### src/rtl/hdr_sched_pkg.sv
// Shared types and constants for the HDR command scheduler.
// Covers the FSM states, the response status codes and the queue record layouts.
package hdr_sched_pkg;

  typedef enum logic [1:0] {
    ST_IDLE      = 2'd0,
    ST_ACTIVE    = 2'd1,
    ST_EXIT_WAIT = 2'd2
  } state_e;

  typedef enum logic [1:0] {
    RESP_OK      = 2'b00,
    RESP_TIMEOUT = 2'b01,
    RESP_ABORT   = 2'b10
  } status_e;

  localparam logic [2:0] HDR_DDR_MODE = 3'd6;

  typedef struct packed {
    logic [3:0] tid;
    logic       cp;
    logic       toc;
    logic [2:0] mode;
  } cmd_t;

  typedef struct packed {
    logic [3:0] tid;
    status_e    status;
  } resp_t;

  localparam int CMD_W  = $bits(cmd_t);
  localparam int RESP_W = $bits(resp_t);

endpackage

### src/rtl/hdr_sync_fifo.sv
// First-word-fall-through synchronous FIFO; the head entry is visible on o_rdata
// whenever o_empty is low. DEPTH must be a power of 2.
module hdr_sync_fifo #(
  parameter int WIDTH = 8,
  parameter int DEPTH = 4
) (
  input  logic                   i_clk,
  input  logic                   i_rst,
  input  logic                   i_push,
  input  logic [WIDTH-1:0]       i_wdata,
  input  logic                   i_pop,
  output logic [WIDTH-1:0]       o_rdata,
  output logic                   o_empty,
  output logic [$clog2(DEPTH):0] o_count
);

  localparam int AW = $clog2(DEPTH);

  logic [WIDTH-1:0] mem_q [DEPTH];
  logic [WIDTH-1:0] mem_d [DEPTH];
  logic [AW-1:0]    wr_ptr_q, wr_ptr_d;
  logic [AW-1:0]    rd_ptr_q, rd_ptr_d;
  logic [AW:0]      count_q, count_d;
  logic             full;
  logic             do_push;
  logic             do_pop;

  assign o_empty = (count_q == '0);
  assign full    = (count_q == (AW+1)'(DEPTH));
  assign do_pop  = i_pop && !o_empty;
  // A push into a full FIFO is legal when the head leaves in the same cycle.
  assign do_push = i_push && (!full || do_pop);
  assign o_rdata = mem_q[rd_ptr_q];
  assign o_count = count_q;

  always_comb begin
    mem_d    = mem_q;
    wr_ptr_d = wr_ptr_q;
    rd_ptr_d = rd_ptr_q;
    count_d  = count_q;
    if (do_push) begin
      mem_d[wr_ptr_q] = i_wdata;
      wr_ptr_d        = wr_ptr_q + AW'(1);
    end
    if (do_pop) begin
      rd_ptr_d = rd_ptr_q + AW'(1);
    end
    case ({do_push, do_pop})
      2'b10:   count_d = count_q + (AW+1)'(1);
      2'b01:   count_d = count_q - (AW+1)'(1);
      default: count_d = count_q;
    endcase
  end

  always_ff @(posedge i_clk) begin
    if (i_rst) begin
      wr_ptr_q <= '0;
      rd_ptr_q <= '0;
      count_q  <= '0;
    end else begin
      wr_ptr_q <= wr_ptr_d;
      rd_ptr_q <= rd_ptr_d;
      count_q  <= count_d;
    end
  end

  always_ff @(posedge i_clk) begin
    mem_q <= mem_d;
  end

endmodule

### src/rtl/hdr_cmd_scheduler.sv
// Issues queued HDR commands to the engine, chains TOC=0 commands back to back,
// and reports each finished command's TID and status through a response queue.
module hdr_cmd_scheduler
  import hdr_sched_pkg::*;
#(
  parameter int DEPTH       = 4,
  parameter int TIMEOUT_CYC = 1024
) (
  input  logic       i_sys_clk,
  input  logic       i_sys_rst,
  input  logic       i_cmd_valid,
  output logic       o_cmd_ready,
  input  logic [3:0] i_cmd_tid,
  input  logic       i_cmd_cp,
  input  logic       i_cmd_toc,
  input  logic [2:0] i_cmd_mode,
  output logic       o_hdrengine_en,
  output logic       o_cp,
  output logic       o_toc,
  output logic [2:0] o_mode,
  input  logic       i_xfer_done,
  input  logic       i_hdrengine_done,
  output logic       o_resp_valid,
  input  logic       i_resp_ready,
  output logic [3:0] o_resp_tid,
  output logic [1:0] o_resp_status,
  output logic       o_busy
);

  localparam int CW    = $clog2(DEPTH) + 1;
  localparam int CNT_W = (TIMEOUT_CYC > 1) ? $clog2(TIMEOUT_CYC) : 1;

  state_e           state_q, state_d;
  cmd_t             active_q, active_d;
  logic             act_v_q, act_v_d;
  logic             en_q, en_d;
  logic             cp_q, cp_d;
  logic             toc_q, toc_d;
  logic [2:0]       mode_q, mode_d;
  logic [CNT_W-1:0] cnt_q, cnt_d;

  cmd_t        cmd_in, cmd_head;
  logic        cmd_push, cmd_pop, cmd_empty;
  logic [CW-1:0] cmd_count;
  resp_t       resp_wdata, resp_head;
  logic        resp_push, resp_pop, resp_empty;
  logic [CW-1:0] resp_count;
  logic [CW:0] outstanding;
  logic        timeout;

  assign cmd_in   = {i_cmd_tid, i_cmd_cp, i_cmd_toc, i_cmd_mode};
  assign cmd_push = i_cmd_valid && o_cmd_ready;
  assign resp_pop = i_resp_ready && !resp_empty;

  // Counting the active command and unread responses keeps the response queue from overflowing.
  assign outstanding = (CW+1)'(cmd_count) + (CW+1)'(resp_count) + (CW+1)'(act_v_q);
  assign o_cmd_ready = (outstanding < (CW+1)'(DEPTH));
  assign timeout     = (cnt_q == CNT_W'(TIMEOUT_CYC - 1));

  hdr_sync_fifo #(.WIDTH(CMD_W), .DEPTH(DEPTH)) u_cmd_q (
    .i_clk   (i_sys_clk),
    .i_rst   (i_sys_rst),
    .i_push  (cmd_push),
    .i_wdata (cmd_in),
    .i_pop   (cmd_pop),
    .o_rdata (cmd_head),
    .o_empty (cmd_empty),
    .o_count (cmd_count)
  );

  hdr_sync_fifo #(.WIDTH(RESP_W), .DEPTH(DEPTH)) u_resp_q (
    .i_clk   (i_sys_clk),
    .i_rst   (i_sys_rst),
    .i_push  (resp_push),
    .i_wdata (resp_wdata),
    .i_pop   (resp_pop),
    .o_rdata (resp_head),
    .o_empty (resp_empty),
    .o_count (resp_count)
  );

  always_comb begin
    state_d    = state_q;
    active_d   = active_q;
    act_v_d    = act_v_q;
    en_d       = en_q;
    cp_d       = cp_q;
    toc_d      = toc_q;
    mode_d     = mode_q;
    cnt_d      = cnt_q;
    cmd_pop    = 1'b0;
    resp_push  = 1'b0;
    resp_wdata = {active_q.tid, RESP_OK};
    case (state_q)
      ST_IDLE: begin
        // A TOC=0 head waits for its successor so the chain target is known before done.
        if (!cmd_empty && (cmd_head.toc || cmd_count >= CW'(2))) begin
          cmd_pop  = 1'b1;
          active_d = cmd_head;
          act_v_d  = 1'b1;
          en_d     = 1'b1;
          cp_d     = cmd_head.cp;
          toc_d    = cmd_head.toc;
          mode_d   = cmd_head.mode;
          cnt_d    = '0;
          state_d  = ST_ACTIVE;
        end
      end
      ST_ACTIVE: begin
        cnt_d = cnt_q + CNT_W'(1);
        if (i_xfer_done) begin
          resp_push = 1'b1;
          if (!active_q.toc && !i_hdrengine_done && !cmd_empty) begin
            cmd_pop  = 1'b1;
            active_d = cmd_head;
            cp_d     = cmd_head.cp;
            toc_d    = cmd_head.toc;
            mode_d   = cmd_head.mode;
            cnt_d    = '0;
          end else begin
            act_v_d = 1'b0;
            if (i_hdrengine_done) begin
              en_d    = 1'b0;
              state_d = ST_IDLE;
            end else begin
              // Also reached by a TOC=0 command with nothing to chain: wait for exit or timeout.
              state_d = ST_EXIT_WAIT;
            end
          end
        end else if (i_hdrengine_done || timeout) begin
          resp_push  = 1'b1;
          resp_wdata = {active_q.tid, i_hdrengine_done ? RESP_ABORT : RESP_TIMEOUT};
          act_v_d    = 1'b0;
          en_d       = 1'b0;
          state_d    = ST_IDLE;
        end else if (!active_q.toc && !cmd_empty) begin
          // The engine samples CP in the done cycle, so present the successor's CP early.
          cp_d = cmd_head.cp;
        end
      end
      ST_EXIT_WAIT: begin
        cnt_d = cnt_q + CNT_W'(1);
        if (i_hdrengine_done || timeout) begin
          en_d    = 1'b0;
          state_d = ST_IDLE;
        end
      end
      default: begin
        en_d    = 1'b0;
        act_v_d = 1'b0;
        state_d = ST_IDLE;
      end
    endcase
  end

  always_ff @(posedge i_sys_clk) begin
    if (i_sys_rst) begin
      state_q <= ST_IDLE;
      act_v_q <= 1'b0;
      en_q    <= 1'b0;
      cp_q    <= 1'b0;
      toc_q   <= 1'b0;
      mode_q  <= 3'd0;
      cnt_q   <= '0;
    end else begin
      state_q <= state_d;
      act_v_q <= act_v_d;
      en_q    <= en_d;
      cp_q    <= cp_d;
      toc_q   <= toc_d;
      mode_q  <= mode_d;
      cnt_q   <= cnt_d;
    end
  end

  always_ff @(posedge i_sys_clk) begin
    active_q <= active_d;
  end

  assign o_hdrengine_en = en_q;
  assign o_cp           = cp_q;
  assign o_toc          = toc_q;
  assign o_mode         = mode_q;
  assign o_busy         = (state_q != ST_IDLE);
  assign o_resp_valid   = !resp_empty;
  assign o_resp_tid     = resp_empty ? 4'd0 : resp_head.tid;
  assign o_resp_status  = resp_empty ? 2'b00 : resp_head.status;

endmodule
### config.mk
export PLATFORM = asap7
export DESIGN_NAME = hdr_cmd_scheduler
export DESIGN_NICKNAME = d
export VERILOG_FILES = /design/src/rtl/hdr_sched_pkg.sv /design/src/rtl/hdr_sync_fifo.sv /design/src/rtl/hdr_cmd_scheduler.sv
export SDC_FILE = /design/constraint.sdc
export NUM_CORES = 1
export LEC_CHECK = 0
export BUFFER_PORTS_ARGS = -buffer_cell BUFx2_ASAP7_75t_R
export CORE_MARGIN = 1
export CORE_UTILIZATION = 57
export CORNER = BC
export DETAILED_ROUTE_END_ITERATION = 7
export GPL_TIMING_DRIVEN = 0
export PLACE_DENSITY = 0.78
export SYNTH_ARGS = -nofsm -noshare
export SYNTH_HDL_FRONTEND = slang
export SYNTH_SLANG_ARGS = --single-unit
### constraint.sdc
# times in ps, capacitances in fF
create_clock -name i_sys_clk -period 300 [get_ports i_sys_clk]
set_input_delay 0 -clock i_sys_clk [delete_from_list [all_inputs] [get_ports i_sys_clk]]
set_output_delay 0 -clock i_sys_clk [all_outputs]
set_load 10 [all_outputs]
# Word-level counts from Yosys, hierarchy flattened
# Index checks and enable logic that the tools add are counted.
# word_totals
elab_cells	166
regBits	98
inputBits	15
out_inout_bits	15
# op_classes
order_cmp	8
addsub	11
n_reduce_logical	36
eq_ne	18
muxes	65
bitwise	5
# op_table
cell	count
$mux 9	6
$bwmux 36	1
$mux 10	3
$pmux 10 s3	1
$bwmux 24	1
$mux 1	22
$mux 2	10
$bmux 9 s2	1
$demux 9 s2	1
$mux 6	3
$ne 3x3->1 const B	6
$pmux 3 s2	3
$pmux 9 s2	1
$bmux 6 s2	1
$demux 6 s2	1
$ge 3x3->1 const B	4
$logic_and 1x1->1	12
$not 2->3	4
$add 10x1->10 const B	1
$eq 10x10->1 const B	1
$mux 3	3
$add 2x1->2 const B	4
$reduce_and 4->1	2
$reduce_bool 2->1	4
other kinds (24)	47

# Longest topological paths before layout
# Gate-level depths: netlist of run 1.
# logic_depth
ltp_word	13
ltp_mapped	9
depth_no_buf	6

# By module
# A second synthesis of run 1 with hierarchy kept.
# unflattened
hier_cells	595
area_unflattened_um2	74.271
# by_module_without_submodules
mod	area_each_um2	instances	seq_area_each_um2	cells_per_inst
hdr_sync_fifo at u_cmd_q	32.499	1	12.539	262
hdr_sync_fifo at u_resp_q	23.284	1	9.040	186
hdr_cmd_scheduler	18.487	1	6.998	147

# Least setup slack after synthesis of run 1
# Ideal clock, no wire load.
# synth_path
path_kind	register to register
from	reg cnt_q[0]
to	reg u_resp_q.wr_ptr_q[1]
arrival_ps	207.4
required_ps	285.1
synth_period_minus_slack_ps	222.3
path_stages_with_launch	8
slack_ps	77.7
setup_ps	14.9
path_buffers	1
path_cell_list	DFFHQNx1 > OR4x2 > OA31x2 > AO221x1 > BUFx6f > OR3x2 > AO21x1 > INVx2
# synth_between
elab_chain_cells	6
# synth_lines
item	line	rtl
from (decl)	hdr_cmd_scheduler.sv:40	logic [CNT_W-1:0] cnt_q, cnt_d;
from (signal assigned)	hdr_cmd_scheduler.sv:172	cnt_q <= cnt_d;
$eq 10x10->1	hdr_cmd_scheduler.sv:58	assign timeout = (cnt_q == CNT_W'(TIMEOUT_CYC - 1));
$logic_or 1x1->1	hdr_cmd_scheduler.sv:130	end else if (i_hdrengine_done || timeout) begin
$mux 1	hdr_cmd_scheduler.sv:130	
$mux 1	hdr_cmd_scheduler.sv:111	if (i_xfer_done) begin
$mux 1	hdr_cmd_scheduler.sv:94	case (state_q)
$logic_and 1x1->1	hdr_sync_fifo.sv:32	assign do_push = i_push && (!full || do_pop);
to (signal assigned)	hdr_sync_fifo.sv:61	wr_ptr_q <= wr_ptr_d;
to (decl)	hdr_sync_fifo.sv:21	logic [AW-1:0] wr_ptr_q, wr_ptr_d;
# No other way between the ends.
# A chain may end at the register's enable or synchronous reset.

# Worst setup path after layout of run 1
# layout_path
from	reg u_resp_q.count_q[0] (netlist: u_resp_q.o_count[0])
to	reg u_cmd_q.mem_q[25] (netlist bit)
# layout_between
elab_chain_cells	5
# layout_lines
item	line	rtl
from (decl)	hdr_sync_fifo.sv:23	logic [AW:0] count_q, count_d;
from (signal assigned)	hdr_sync_fifo.sv:63	count_q <= count_d;
$add 3x3->4	hdr_cmd_scheduler.sv:56	assign outstanding = (CW+1)'(cmd_count) + (CW+1)'(resp_count) + (CW+1)'(act_v_q);
$add 4x1->4	hdr_cmd_scheduler.sv:56	
$lt 4x3->1	hdr_cmd_scheduler.sv:57	assign o_cmd_ready = (outstanding < (CW+1)'(DEPTH));
$logic_and 1x1->1	hdr_cmd_scheduler.sv:52	assign cmd_push = i_cmd_valid && o_cmd_ready;
$logic_and 1x1->1	hdr_sync_fifo.sv:32	
to (signal assigned)	hdr_sync_fifo.sv:68	mem_q <= mem_d;
to (decl)	hdr_sync_fifo.sv:19	logic [WIDTH-1:0] mem_q [DEPTH];
# No other way between the ends.

==> flow_summary.json, run 1 <==
{
  "synthArstFlopShare": 0,
  "grt_setup_unrepaired": "no",
  "avgViaCountPerCell": 6.75,
  "endpoint_kind": "flip-flop",
  "num_io_pins": 30,
  "timing_worst_setup_path_type": "flip-flop to flip-flop",
  "setup_total_negative_slack_ps": 0,
  "cts_buffers": 9,
  "drt_iter0_drc": 111,
  "syn_inst": 538,
  "synth.cells.most_frequent": "DFFHQNx1, NAND2x1, OA21x2",
  "finalNonFillerCells": 712,
  "initial_utilization": 0.592,
  "max_cap_viol_count": 0,
  "syn_area_per_cell_um2": 0.132,
  "cp_data_arrival_time_ps": 277,
  "wl_m4_um": 79,
  "worstSetupStartpoint": "u_resp_q.o_count[0]",
  "synth-seq-area-share": 0.404,
  "ctsHtreeMaxLevel": 3,
  "synthToLayoutAreaGrowth_pct": 14.6,
  "drcViolationCount": 0,
  "place_hpwl_um": 850,
  "synth-warning-count": 1,
  "report.final.hold_viol_count": 0,
  "post_synth_main_area_contributors": "DFFHQNx1, NAND2x1, OA21x2, OA211x2, AND2x2",
  "yosys_most_used_dff": "DFFHQNx1",
  "leakage_nw": 54.3,
  "yosys.area.top_type": "DFFHQNx1",
  "cts.root.buffer_cell": "BUFx4",
  "vias": 4809,
  "vdd_drop_max_mv": 18.1,
  "antenna_left": 0,
  "netlist_area_um2": 70.8,
  "globalplace.congestion": 0.552,
  "clock_skew_ps": 3.44,
  "grt_start_max_net_pins": 18,
  "netlist-cell-type-count": 39,
  "worst_hold_path_class": "input port to flip-flop",
  "yosys_register_bits": 98,
  "fin_crit_ps": 234,
  "clock_tree.buffer_depth": 2,
  "hold_start": "i_sys_rst",
  "mappedNetlistNets": 553,
  "fraction_of_synthesized_cell_area_taken_by_the_top_area_cell_type": 0.404,
  "wl_per_cell_um": 1.72,
  "antenna_cells": 0,
  "finalMaxSlewViolations": 0,
  "clk_transition_reported_paths_ps": 23,
  "finalWirelength_mm": 1.22,
  "finish.net_count": 642,
  "core-area_um2": 120,
  "r2r-start": "u_resp_q.o_count[0]",
  "share_of_post_route_cells_with_drive_strength_above_1": 0.462,
  "worst-slew-pin-transition_ps": 65.2,
  "synthMostInstantiatedCell": "DFFHQNx1",
  "dr_pass1_iterations": 4,
  "placedCellCount": 647,
  "critPathLaunchType": "flip-flop",
  "groute.usage.overall": 0.0881,
  "global_route.overflow_total": 0,
  "critPathMaxFanout": 10,
  "die-area_um2": 173,
  "wl_m2_um": 484,
  "first_global_vias": 4536,
  "final-setup-viol-count": 0,
  "required_time_of_the_worst_setup_path_ps": 343,
  "clk_latency_ps": 50,
  "port_buffers": 29,
  "worst_slew_margin_rel": 0.796,
  "die-width_um": 13.1,
  "clock_sink_count": 98,
  "layout.core_utilization": 0.678,
  "grt_pass1_wl_mm": 2.03,
  "timing.fmax_ghz": 4.27,
  "standard_cell_rows": 40,
  "finalCritPeriodShare": 0.780,
  "die_y_um": 13.1,
  "run_status": "finished, final reports clean",
  "power_per_cell_area_nw_per_um2": 30200,
  "wl_m3_um": 621,
  "cts_tree": "built"
}
==> power breakdown <==
part	switching (mW)	internal, mW	total, mW
sequential	0.151	0.821	0.972
clock	0.183	0.153	0.336
combinational	0.555	0.588	1.14
total	0.890	1.56	2.45
==> cells in the final DEF, fill, tap and decap left out, types with 3 or more instances in the layout <==
master,instances
BUFx4f,7
BUFx2,87
NAND2x1,82
BUFx4,9
BUFx3,6
DFFHQNx1,98
AND3x1,11
AO21x2,6
AND2x4,3
AOI21x1,12
AND4x1,6
OA21x2,61
OR2x2,10
OA211x2,34
BUFx6f,7
OAI21x1,13
OR4x1,5
AND2x2,26
INVx1,51
AOI211x1,3
NOR2x1,17
AO21x1,10
OR3x1,20
AO221x1,5
AND3x2,5
XNOR2x2,9
==> registers in the layout, summed over array words and instances, names as in the netlist <==
signal	flops
o_hdrengine_en	1
cnt_q	10
u_resp_q.mem_q	24
u_cmd_q.rd_ptr_q	2
o_cp	1
state_q	2
o_mode	3
u_resp_q.o_count	3
u_cmd_q.o_count	3
active_q	5
u_resp_q.rd_ptr_q	2
u_resp_q.wr_ptr_q	2
o_toc	1
u_cmd_q.mem_q	36
u_cmd_q.wr_ptr_q	2
act_v_q	1
==> routing by layer <==
layer,vias to the layer above,track usage,share of wire
M7,-,0,0
M6,0,0,0
M5,0,0.0315,0.029
M4,31,0.0190,0.065
M3,188,0.181,0.51
M2,2599,0.197,0.40
M1,1991,-,-
==> cell families after synthesis <==
| family | synth area share |
|---|---|
| AND/OR/NAND/NOR | 0.262 |
| adder cells (fa/ha/maj) | 0.00371 |
| XOR/XNOR | 0.0227 |
| flip-flops | 0.404 |
| AO/OA/AOI/OAI | 0.233 |
| buffers and inverters | 0.0750 |
==> path summary, 6_finish.rpt <==
check / endpoint / slack (ps) / depth (start not counted)
worst min register to register: u_resp_q.mem_q[17] / 37 / 1
worst max register to register: u_cmd_q.mem_q[25] / 66 / 10
worst max-delay path: u_cmd_q.mem_q[25] / 66 / 10
worst min-delay path: o_cp / 1 / 5
==> metrics by stage <==
step	area (µm²)	power, mW	worst slack, ps	hold slack [ps]
6_report	81.1	2.45	66.0	1.36
5_1_grt	81.1	2.53	58.9	0.188
4_1_cts	80.9	2.45	66.9	0.131
3_5_place_dp	75.2	2.10	66.9	20.8
3_3_place_gp	75.2	2.08	68.1	20.7
2_1_floorplan	70.8	1.97	77.7	4.86
==> worst max-delay path, stage by stage (launching register included) <==
cell and delay, ps:
DFFHQNx1 40, BUFx4f 19, MAJx2 22, MAJx2 22, NAND2x2 15, OR3x1 24, BUFx3 23, BUFx6f 21
NAND2x1 9, OA21x2 16, BUFx2 12
==> cell type report <==
cell class,count,area [µm²]
fillers,619,38.5
well taps,80,2.33
flip-flops and latches,98,28.6
clock buffers,11,1.59
repair buffers,78,5.69
clock inverters,5,0.714
plain buffers,29,3.02
inverters,52,2.29
multi-input cells,359,36.9
==> timing repair <==
item                                   in CTS  in global routing
setup buffers                               0                  0
resized for setup                           0                  0
endpoints found under the hold margin      57                  3
hold buffers                               47                  2
No activity file was read; power rests on OpenSTA's default activity.
==> run 2: changes to the inputs <==
--- a/config.mk
+++ b/config.mk
@@ -5,13 +5,14 @@
 export SDC_FILE = /design/constraint.sdc
 export NUM_CORES = 1
 export LEC_CHECK = 0
+export ABC_AREA = 1
 export BUFFER_PORTS_ARGS = -buffer_cell BUFx2_ASAP7_75t_R
 export CORE_MARGIN = 1
-export CORE_UTILIZATION = 57
+export CORE_UTILIZATION = 55
 export CORNER = BC
 export DETAILED_ROUTE_END_ITERATION = 7
 export GPL_TIMING_DRIVEN = 0
-export PLACE_DENSITY = 0.78
+export PLACE_DENSITY = 0.79
 export SYNTH_ARGS = -nofsm -noshare
 export SYNTH_HDL_FRONTEND = slang
 export SYNTH_SLANG_ARGS = --single-unit
==> constraint.sdc (replaced) <==
# times in ps, capacitances in fF
create_clock -name i_sys_clk -period 200 [get_ports i_sys_clk]
set_input_delay 0 -clock i_sys_clk [delete_from_list [all_inputs] [get_ports i_sys_clk]]
set_output_delay 0 -clock i_sys_clk [all_outputs]
set_load 10 [all_outputs]
==> flow_summary.json, run 2 <==
{
  "timing_worst_setup_path_type": "flip-flop to flip-flop",
  "sequence_of_cells_on_the_critical_path": "BUFx3, AND2x4, AO21x1, AOI21x1, AND2x4, NAND2x2, BUFx6f, NAND2x1, OA21x2",
  "final-setup-viol-count": 26,
  "syn_area_per_cell_um2": 0.127,
  "ctsHtreeMaxLevel": 3,
  "leakage_nw": 58.3,
  "ff2ff_path_depth": 9,
  "largest_reg_flops": 36,
  "yosys.area.top_type": "DFFHQNx1",
  "antenna_left": 0,
  "timing.fmax_ghz": 4.84,
  "cts.root.buffer_cell": "BUFx4",
  "critical-path-top-cell-by-count": "AND2x4",
  "synth.cells.most_frequent": "AO21x1, DFFHQNx1, NOR2x1",
  "worstSetupStartpoint": "u_resp_q.o_count[0]",
  "groute.usage.overall": 0.0891,
  "p_total_mw": 4.19,
  "clk_latency_ps": 50,
  "critPathLaunchType": "flip-flop",
  "finalWirelength_mm": 1.37,
  "finalNonFillerCells": 783,
  "placedCellCount": 658,
  "place_worst_setup_slack_ps": -43.6,
  "mappedNetlistNets": 563,
  "standard_cell_rows": 41,
  "commonest_non_fill_non_tap_cell_in_the_layout": "AO21x1",
  "critPathMaxFanout": 5,
  "fin_ws_ps": -6.51,
  "globalplace.congestion": 0.534,
  "cp_slowest_cell": "DFFHQNx1",
  "final_design_area_no_fill_um2": 87.7,
  "largest_registers": "u_cmd_q.mem_q: 36 flops, u_resp_q.mem_q: 24 flops, cnt_q: 10 flops",
  "port_buffers": 28,
  "dr_pass1_iterations": 4,
  "top_register": "u_cmd_q.mem_q",
  "grt_pass1_wl_mm": 2.07,
  "yosys_most_used_dff": "DFFHQNx1",
  "report.final.hold_viol_count": 0,
  "synthMostInstantiatedCell": "AO21x1",
  "grt_setup_unrepaired": "yes",
  "max_cap_viol_count": 0,
  "vias": 5124,
  "post_synth_main_area_contributors": "DFFHQNx1, AO21x1, NOR2x1, NAND2x1, AOI21x1",
  "vdd_drop_max_mv": 23.4,
  "required_time_of_the_worst_setup_path_ps": 242,
  "finalCritPeriodShare": 1.03,
  "endpoint_kind": "flip-flop",
  "grt_start_max_net_pins": 19,
  "placed_cell_area_um2": 74.5,
  "cts_buffers": 9,
  "fraction_of_synthesized_cell_area_taken_by_the_top_area_cell_type": 0.412,
  "synth-seq-area-share": 0.412,
  "core-area_um2": 124,
  "initial_utilization": 0.561,
  "fin_crit_ps": 207,
  "yosys_register_bits": 98,
  "cts_tree": "built",
  "finish.net_count": 711,
  "share_of_post_route_cells_with_drive_strength_above_1": 0.392,
  "die_y_um": 13.2,
  "setup_total_negative_slack_ps": -69.7,
  "reg2reg_setup_slack_ps": -7,
  "clk_transition_reported_paths_ps": 22,
  "netlist-cell-type-count": 29,
  "synthToLayoutAreaGrowth_pct": 26.4,
  "worst_hold_path_class": "input port to flip-flop",
  "critical_path.max_stage_delay_ps": 43,
  "wl_per_cell_um": 1.74,
  "place_hpwl_um": 848,
  "synthArstFlopShare": 0,
  "antenna_cells": 0,
  "hold_start": "i_cmd_mode[1]",
  "run_status": "complete, but fails checks",
  "die-area_um2": 175,
  "syn_inst": 548,
  "drt_iter0_drc": 54,
  "layout.cells.most_common_list": "AO21x1, DFFHQNx1, NOR2x1, BUFx3, BUFx2",
  "finalMaxSlewViolations": 0,
  "synth-warning-count": 1,
  "clock_skew_ps": 4.21,
  "hold_path_depth": 5,
  "netlist_area_um2": 69.4,
  "cp_data_arrival_time_ps": 249,
  "failed_checks": "negative setup slack",
  "power_per_cell_area_nw_per_um2": 47700,
  "rr_endpoint": "u_resp_q.mem_q[14]",
  "die-width_um": 13.2,
  "num_io_pins": 30,
  "global_route.overflow_total": 0,
  "avgViaCountPerCell": 6.54,
  "r2r-start": "u_resp_q.o_count[0]",
  "worst_slew_margin_rel": 0.844,
  "first_global_vias": 4685,
  "min_delay_worst_endpoint": "u_cmd_q.mem_q[10]",
  "drcViolationCount": 0,
  "clock_tree.buffer_depth": 2,
  "worst-slew-pin-transition_ps": 49.8,
  "clock_sink_count": 98
}
==> run 2: cell types whose count changed in the layout (fill, tap and decap cells not counted), moves of 18 or more <==
cell and change:
AO21x1 +101, BUFx2 -18, OR3x1 -20, NOR2x1 +59, NAND2x1 -42, OA211x2 -31, OA21x2 -36, BUFx3 +63
==> run 2: what timing repair did <==
action                     in CTS  in global routing
pin swaps                      15                 35
hold buffers                   38                  0
gates resized for setup        18                 37
setup endpoints to repair      92                 70
setup buffers                  39                 30
hold endpoints to repair       65                  0
cloned                          0                  5
==> run 2: kinds of logic after synthesis <==
| family | after synthesis | synth area share |
|---|---|---|
| AO/OA/AOI/OAI | 189 | 0.267 |
| XOR/XNOR | 1 | 0.00231 |
| adder cells (fa/ha/maj) | 1 | 0.00189 |
| buffers and inverters | 74 | 0.0647 |
| AND/OR/NAND/NOR | 185 | 0.252 |
| flip-flops | 98 | 0.412 |
==> run 2: worst max path at each step <==
stage | to | slack, ps | depth (start not counted)
floorplan | u_resp_q.wr_ptr_q[1] | -29 | 9
global placement | u_resp_q.wr_ptr_q[1] | -42 | 9
detailed placement | u_resp_q.wr_ptr_q[1] | -44 | 9
CTS | u_cmd_q.o_count[0] | -0.6 | 11
global route | u_cmd_q.o_count[0] | -11 | 11
finish | u_resp_q.mem_q[14] | -7 | 9
==> run 2: area by class of cell <==
cell class / count / area, µm²
buffer: 20 / 2.36
clock buffer: 14 / 1.85
clock inverter: 2 / 0.175
fill: 598 / 36.0
inverter: 51 / 2.49
multi-input combinational: 377 / 38.0
sequential: 98 / 28.6
tap: 82 / 2.39
timing repair buffer: 139 / 11.8
==> run 2: critical path: cells and delay by family, from the launching register on <==
family	cells	cell delay [ps]
DFF	1	43
and+or+nand+nor	4	58
buffers and inverters	2	36
AOI/OAI and AO/OA	3	58
==> run 2: layer usage <==
metal / up-vias / wire length, µm / GRT usage / share of wire
M5: 2 / 25 / 0.0252 / 0.018
M1: 2098 / - / - / -
M3: 233 / 721 / 0.192 / 0.53
M4: 27 / 100 / 0.0202 / 0.073
M7: - / 0 / 0 / 0
M2: 2764 / 518 / 0.195 / 0.38
M6: 0 / 0 / 0 / 0
==> run 2: power breakdown <==
group / total, mW / switching, mW / internal [mW] / leakage [nW]
combinational: 2.21 / 1.15 / 1.05 / 41.4
clock: 0.492 / 0.252 / 0.239 / 1.67
sequential: 1.49 / 0.230 / 1.26 / 15.2
total: 4.19 / 1.64 / 2.55 / 58.3
==> run 2: stage by stage <==
stage | util | hold slack (ps)
2_1_floorplan | - | 3.58
3_3_place_gp | 0.602 | 19.1
3_5_place_dp | 0.602 | 19.3
4_1_cts | 0.672 | 0.0863
5_1_grt | 0.709 | 0.553
6_report | 0.709 | 1.17
==> run 3: changes to the inputs <==
--- a/config.mk
+++ b/config.mk
@@ -15,4 +15,6 @@
 export PLACE_DENSITY = 0.79
 export SYNTH_ARGS = -nofsm -noshare
 export SYNTH_HDL_FRONTEND = slang
+export SYNTH_HIERARCHICAL = 1
+export SYNTH_MINIMUM_KEEP_SIZE = 0
 export SYNTH_SLANG_ARGS = --single-unit
==> flow_summary.json, run 3 <==
{
  "run_status": "complete, but fails checks",
  "failed_checks": "negative setup slack",
  "syn_inst": 582,
  "grt_pass1_wl_mm": 2.39,
  "synth_simple_gate_area_frac": 0.258,
  "finalCritPeriodShare": 1.48,
  "critical_path.max_stage_delay_ps": 50,
  "post_synth_main_area_contributors": "DFFHQNx1, NAND2x1, AO21x1, OAI21x1, NOR2x1",
  "net-switching-power_mw": 1.32,
  "drt_iter0_drc": 61,
  "drcViolationCount": 0,
  "finalWirelength_mm": 1.52,
  "worst-slew-pin-transition_ps": 73.4,
  "critPathLaunchType": "flip-flop",
  "wl_per_cell_um": 1.82,
  "synthAdderAreaFrac": 0.00178,
  "wl_m2_um": 552,
  "synth-seq-area-share": 0.388,
  "placedCellCount": 695,
  "synthMostInstantiatedCell": "DFFHQNx1",
  "antenna_left": 0,
  "standard_cell_rows": 42,
  "clk_transition_reported_paths_ps": 27,
  "synth.cells.most_frequent": "DFFHQNx1, NAND2x1, AO21x1",
  "worst_hold_path_class": "input port to flip-flop",
  "grt_setup_unrepaired": "yes",
  "clock_tree.buffer_depth": 2,
  "share_of_post_route_cells_with_drive_strength_above_1": 0.462,
  "first_global_vias": 5169,
  "wl_m4_um": 79,
  "sequence_of_cells_on_the_critical_path": "BUFx6f, BUFx12f, AO21x1, NAND2x2, NOR2x1, AOI21x1, NAND2x2, AND2x4, INVx6, NOR2x2, AOI21x1, NAND2x2, INVx3, NAND2x2, BUFx6f, NOR2x2, AOI21x1",
  "largest_reg_flops": 36,
  "wl_m3_um": 862,
  "yosys_register_bits": 98,
  "avgViaCountPerCell": 6.47,
  "die-area_um2": 184,
  "net_switching_share_of_the_total_power": 0.385,
  "netlist-cell-type-count": 29,
  "synth_compound_gate_area_share": 0.268,
  "dr_pass1_iterations": 3,
  "combinationalPowerShare": 0.472,
  "p_total_mw": 3.44,
  "finish.net_count": 761,
  "setup_total_negative_slack_ps": -5345,
  "share_seq_of_total_power": 0.387,
  "worst_slew_margin_rel": 0.771,
  "commonest_non_fill_non_tap_cell_in_the_layout": "DFFHQNx1",
  "timing_worst_setup_path_type": "flip-flop to flip-flop",
  "globalplace.congestion": 0.548,
  "initial_utilization": 0.564,
  "multi_input_comb_area_um2": 43.8,
  "final-setup-viol-count": 98,
  "layout.core_utilization": 0.756,
  "reg2reg_setup_slack_ps": -95,
  "synthArstFlopShare": 0,
  "layout.cells.most_common_list": "DFFHQNx1, AO21x1, BUFx2, BUFx3, OAI21x1",
  "critical-path-top-cell-by-count": "NAND2x2",
  "cellInternalPower_mw": 2.11,
  "cts.root.buffer_cell": "BUFx4",
  "netlist_area_um2": 73.6,
  "report.final.hold_viol_count": 0,
  "yosys.area.top_type": "DFFHQNx1",
  "antenna_cells": 0,
  "syn_area_per_cell_um2": 0.126,
  "endpoint_kind": "flip-flop",
  "ff_latch_area_um2": 28.6,
  "critical_path.top_delay_family": "simple AND/OR/NAND/NOR gates",
  "leakage_nw": 72.6,
  "clk_latency_ps": 51,
  "largest_registers": "u_cmd_q/mem_q: 36 flops, u_resp_q/mem_q: 24 flops, cnt_q: 10 flops",
  "cp_data_arrival_time_ps": 336,
  "cts_tree": "built",
  "critPathMaxFanout": 7,
  "power_per_cell_area_nw_per_um2": 34900,
  "die_y_um": 13.6,
  "cp_slowest_cell": "DFFHQNx1",
  "place_hpwl_um": 938,
  "vias": 5399,
  "finalMaxSlewViolations": 0,
  "cts_buffers": 9,
  "synth_comb_area_leader": "compound AO/OA/AOI/OAI gates",
  "clock_sink_count": 98,
  "required_time_of_the_worst_setup_path_ps": 241,
  "fin_ws_ps": -95.5,
  "die-width_um": 13.6,
  "max_cap_viol_count": 0,
  "vdd_drop_max_mv": 12.1,
  "filler_cell_count": 570,
  "power_frac_clock": 0.141,
  "share_of_the_synthesized_netlist_area_taken_by_xor_and_xnor_gates": 0.0153,
  "mappedNetlistNets": 597,
  "grt_start_max_net_pins": 17,
  "ctsHtreeMaxLevel": 3,
  "core-area_um2": 130,
  "synth-warning-count": 34,
  "synthToLayoutAreaGrowth_pct": 33.9,
  "timing.fmax_ghz": 3.38,
  "top_register": "u_cmd_q/mem_q",
  "groute.usage.overall": 0.101,
  "fraction_of_synthesized_cell_area_taken_by_the_top_area_cell_type": 0.388,
  "finalNonFillerCells": 835,
  "fin_crit_ps": 295,
  "clock_skew_ps": 5.12,
  "num_io_pins": 30,
  "yosys_most_used_dff": "DFFHQNx1",
  "global_route.overflow_total": 0,
  "port_buffers": 29,
  "timing.critical_path.buf_inv": 5
}
==> run 3: cell types whose count changed after synthesis, sizes merged, moves of 7 or more <==
cell   previous run  this run
OAI21            17        51
NOR2             92        61
NAND2            55        85
AO21            111        82
AND2             12        32
INV              51        68
AOI21            27        40
OA21             25        13
XOR2              0         7
==> run 3: layer usage <==
metal / GRT usage / vias to the layer above / part of all wire
M1: - / 2209 / -
M2: 0.206 / 2959 / 0.36
M3: 0.236 / 202 / 0.57
M4: 0.0204 / 29 / 0.052
M5: 0.0214 / 0 / 0.018
M6: 0 / 0 / 0
M7: 0 / - / 0
==> run 3: what timing repair did <==
item | 4_1_cts | 5_1_grt
hold endpoints to repair | 61 | 4
setup buffers | 66 | 19
setup endpoints to repair | 102 | 102
hold buffers | 32 | 3
gates resized for setup | 79 | 40
pin swaps | 36 | 20
gates cloned | 6 | 1
==> run 3: cells by family (layout without fill, tap and decap cells) <==
group | after synthesis | after routing
xor+xnor | 7 | 7
fa+ha+maj | 1 | 1
buf+inv | 86 | 255
compound gates | 189 | 189
simple gates | 201 | 201
flops | 98 | 98
==> run 3: worst reg2reg max path: stages (launching register included) <==
cell and delay [ps]:
DFFHQNx1 50, BUFx6f 19, BUFx12f 17, AO21x1 18
NAND2x2 8, NOR2x1 9, AOI21x1 12, NAND2x2 13
AND2x4 18, INVx6 8, NOR2x2 8, AOI21x1 16
NAND2x2 19, INVx3 10, NAND2x2 18, BUFx6f 23
NOR2x2 10, AOI21x1 10
==> run 3: worst paths after layout <==
path                             from  cells after the start           endpoint
hold reg to reg     u_resp_q/mem_q[8]                      1  u_resp_q/mem_q[8]
setup / recovery  u_cmd_q/rd_ptr_q[1]                     17  u_cmd_q/mem_q[19]
setup reg to reg  u_cmd_q/rd_ptr_q[1]                     17  u_cmd_q/mem_q[19]
hold / removal           i_cmd_tid[3]                      6  u_cmd_q/mem_q[17]
==> run 3: metrics by stage <==
step / cell area [µm²] / hold slack, ps / setup slack, ps
after floorplan: 75.6 / -5.27 / -105
after global placement: 80.1 / 18.9 / -132
after detailed placement: 80.1 / 19.1 / -135
after CTS: 94.7 / -33.6 / -88.4
after global routing: 98.6 / 2.85 / -100
final: 98.6 / 1.86 / -95.5
==> run 3: layout make-up <==
cell class / instances / share of cell area
Sequential cell: 98 / 0.290
Tap cell: 84 / 0.0249
Timing Repair Buffer: 153 / 0.153
Clock buffer: 12 / 0.0161
Inverter: 68 / 0.0342
Buffer: 18 / 0.0330
Multi-Input combinational cell: 398 / 0.445
Clock inverter: 4 / 0.00370
==> run 3: power by group through the flow <==
stage / Combinational (mW) / Sequential (mW) / Clock [mW]
finish: 1.62 / 1.33 / 0.485
CTS: 1.58 / 1.32 / 0.483
global route: 1.68 / 1.34 / 0.502
detailed placement: 1.25 / 1.36 / 0
global placement: 1.23 / 1.35 / 0
floorplan: 1.11 / 1.34 / 0
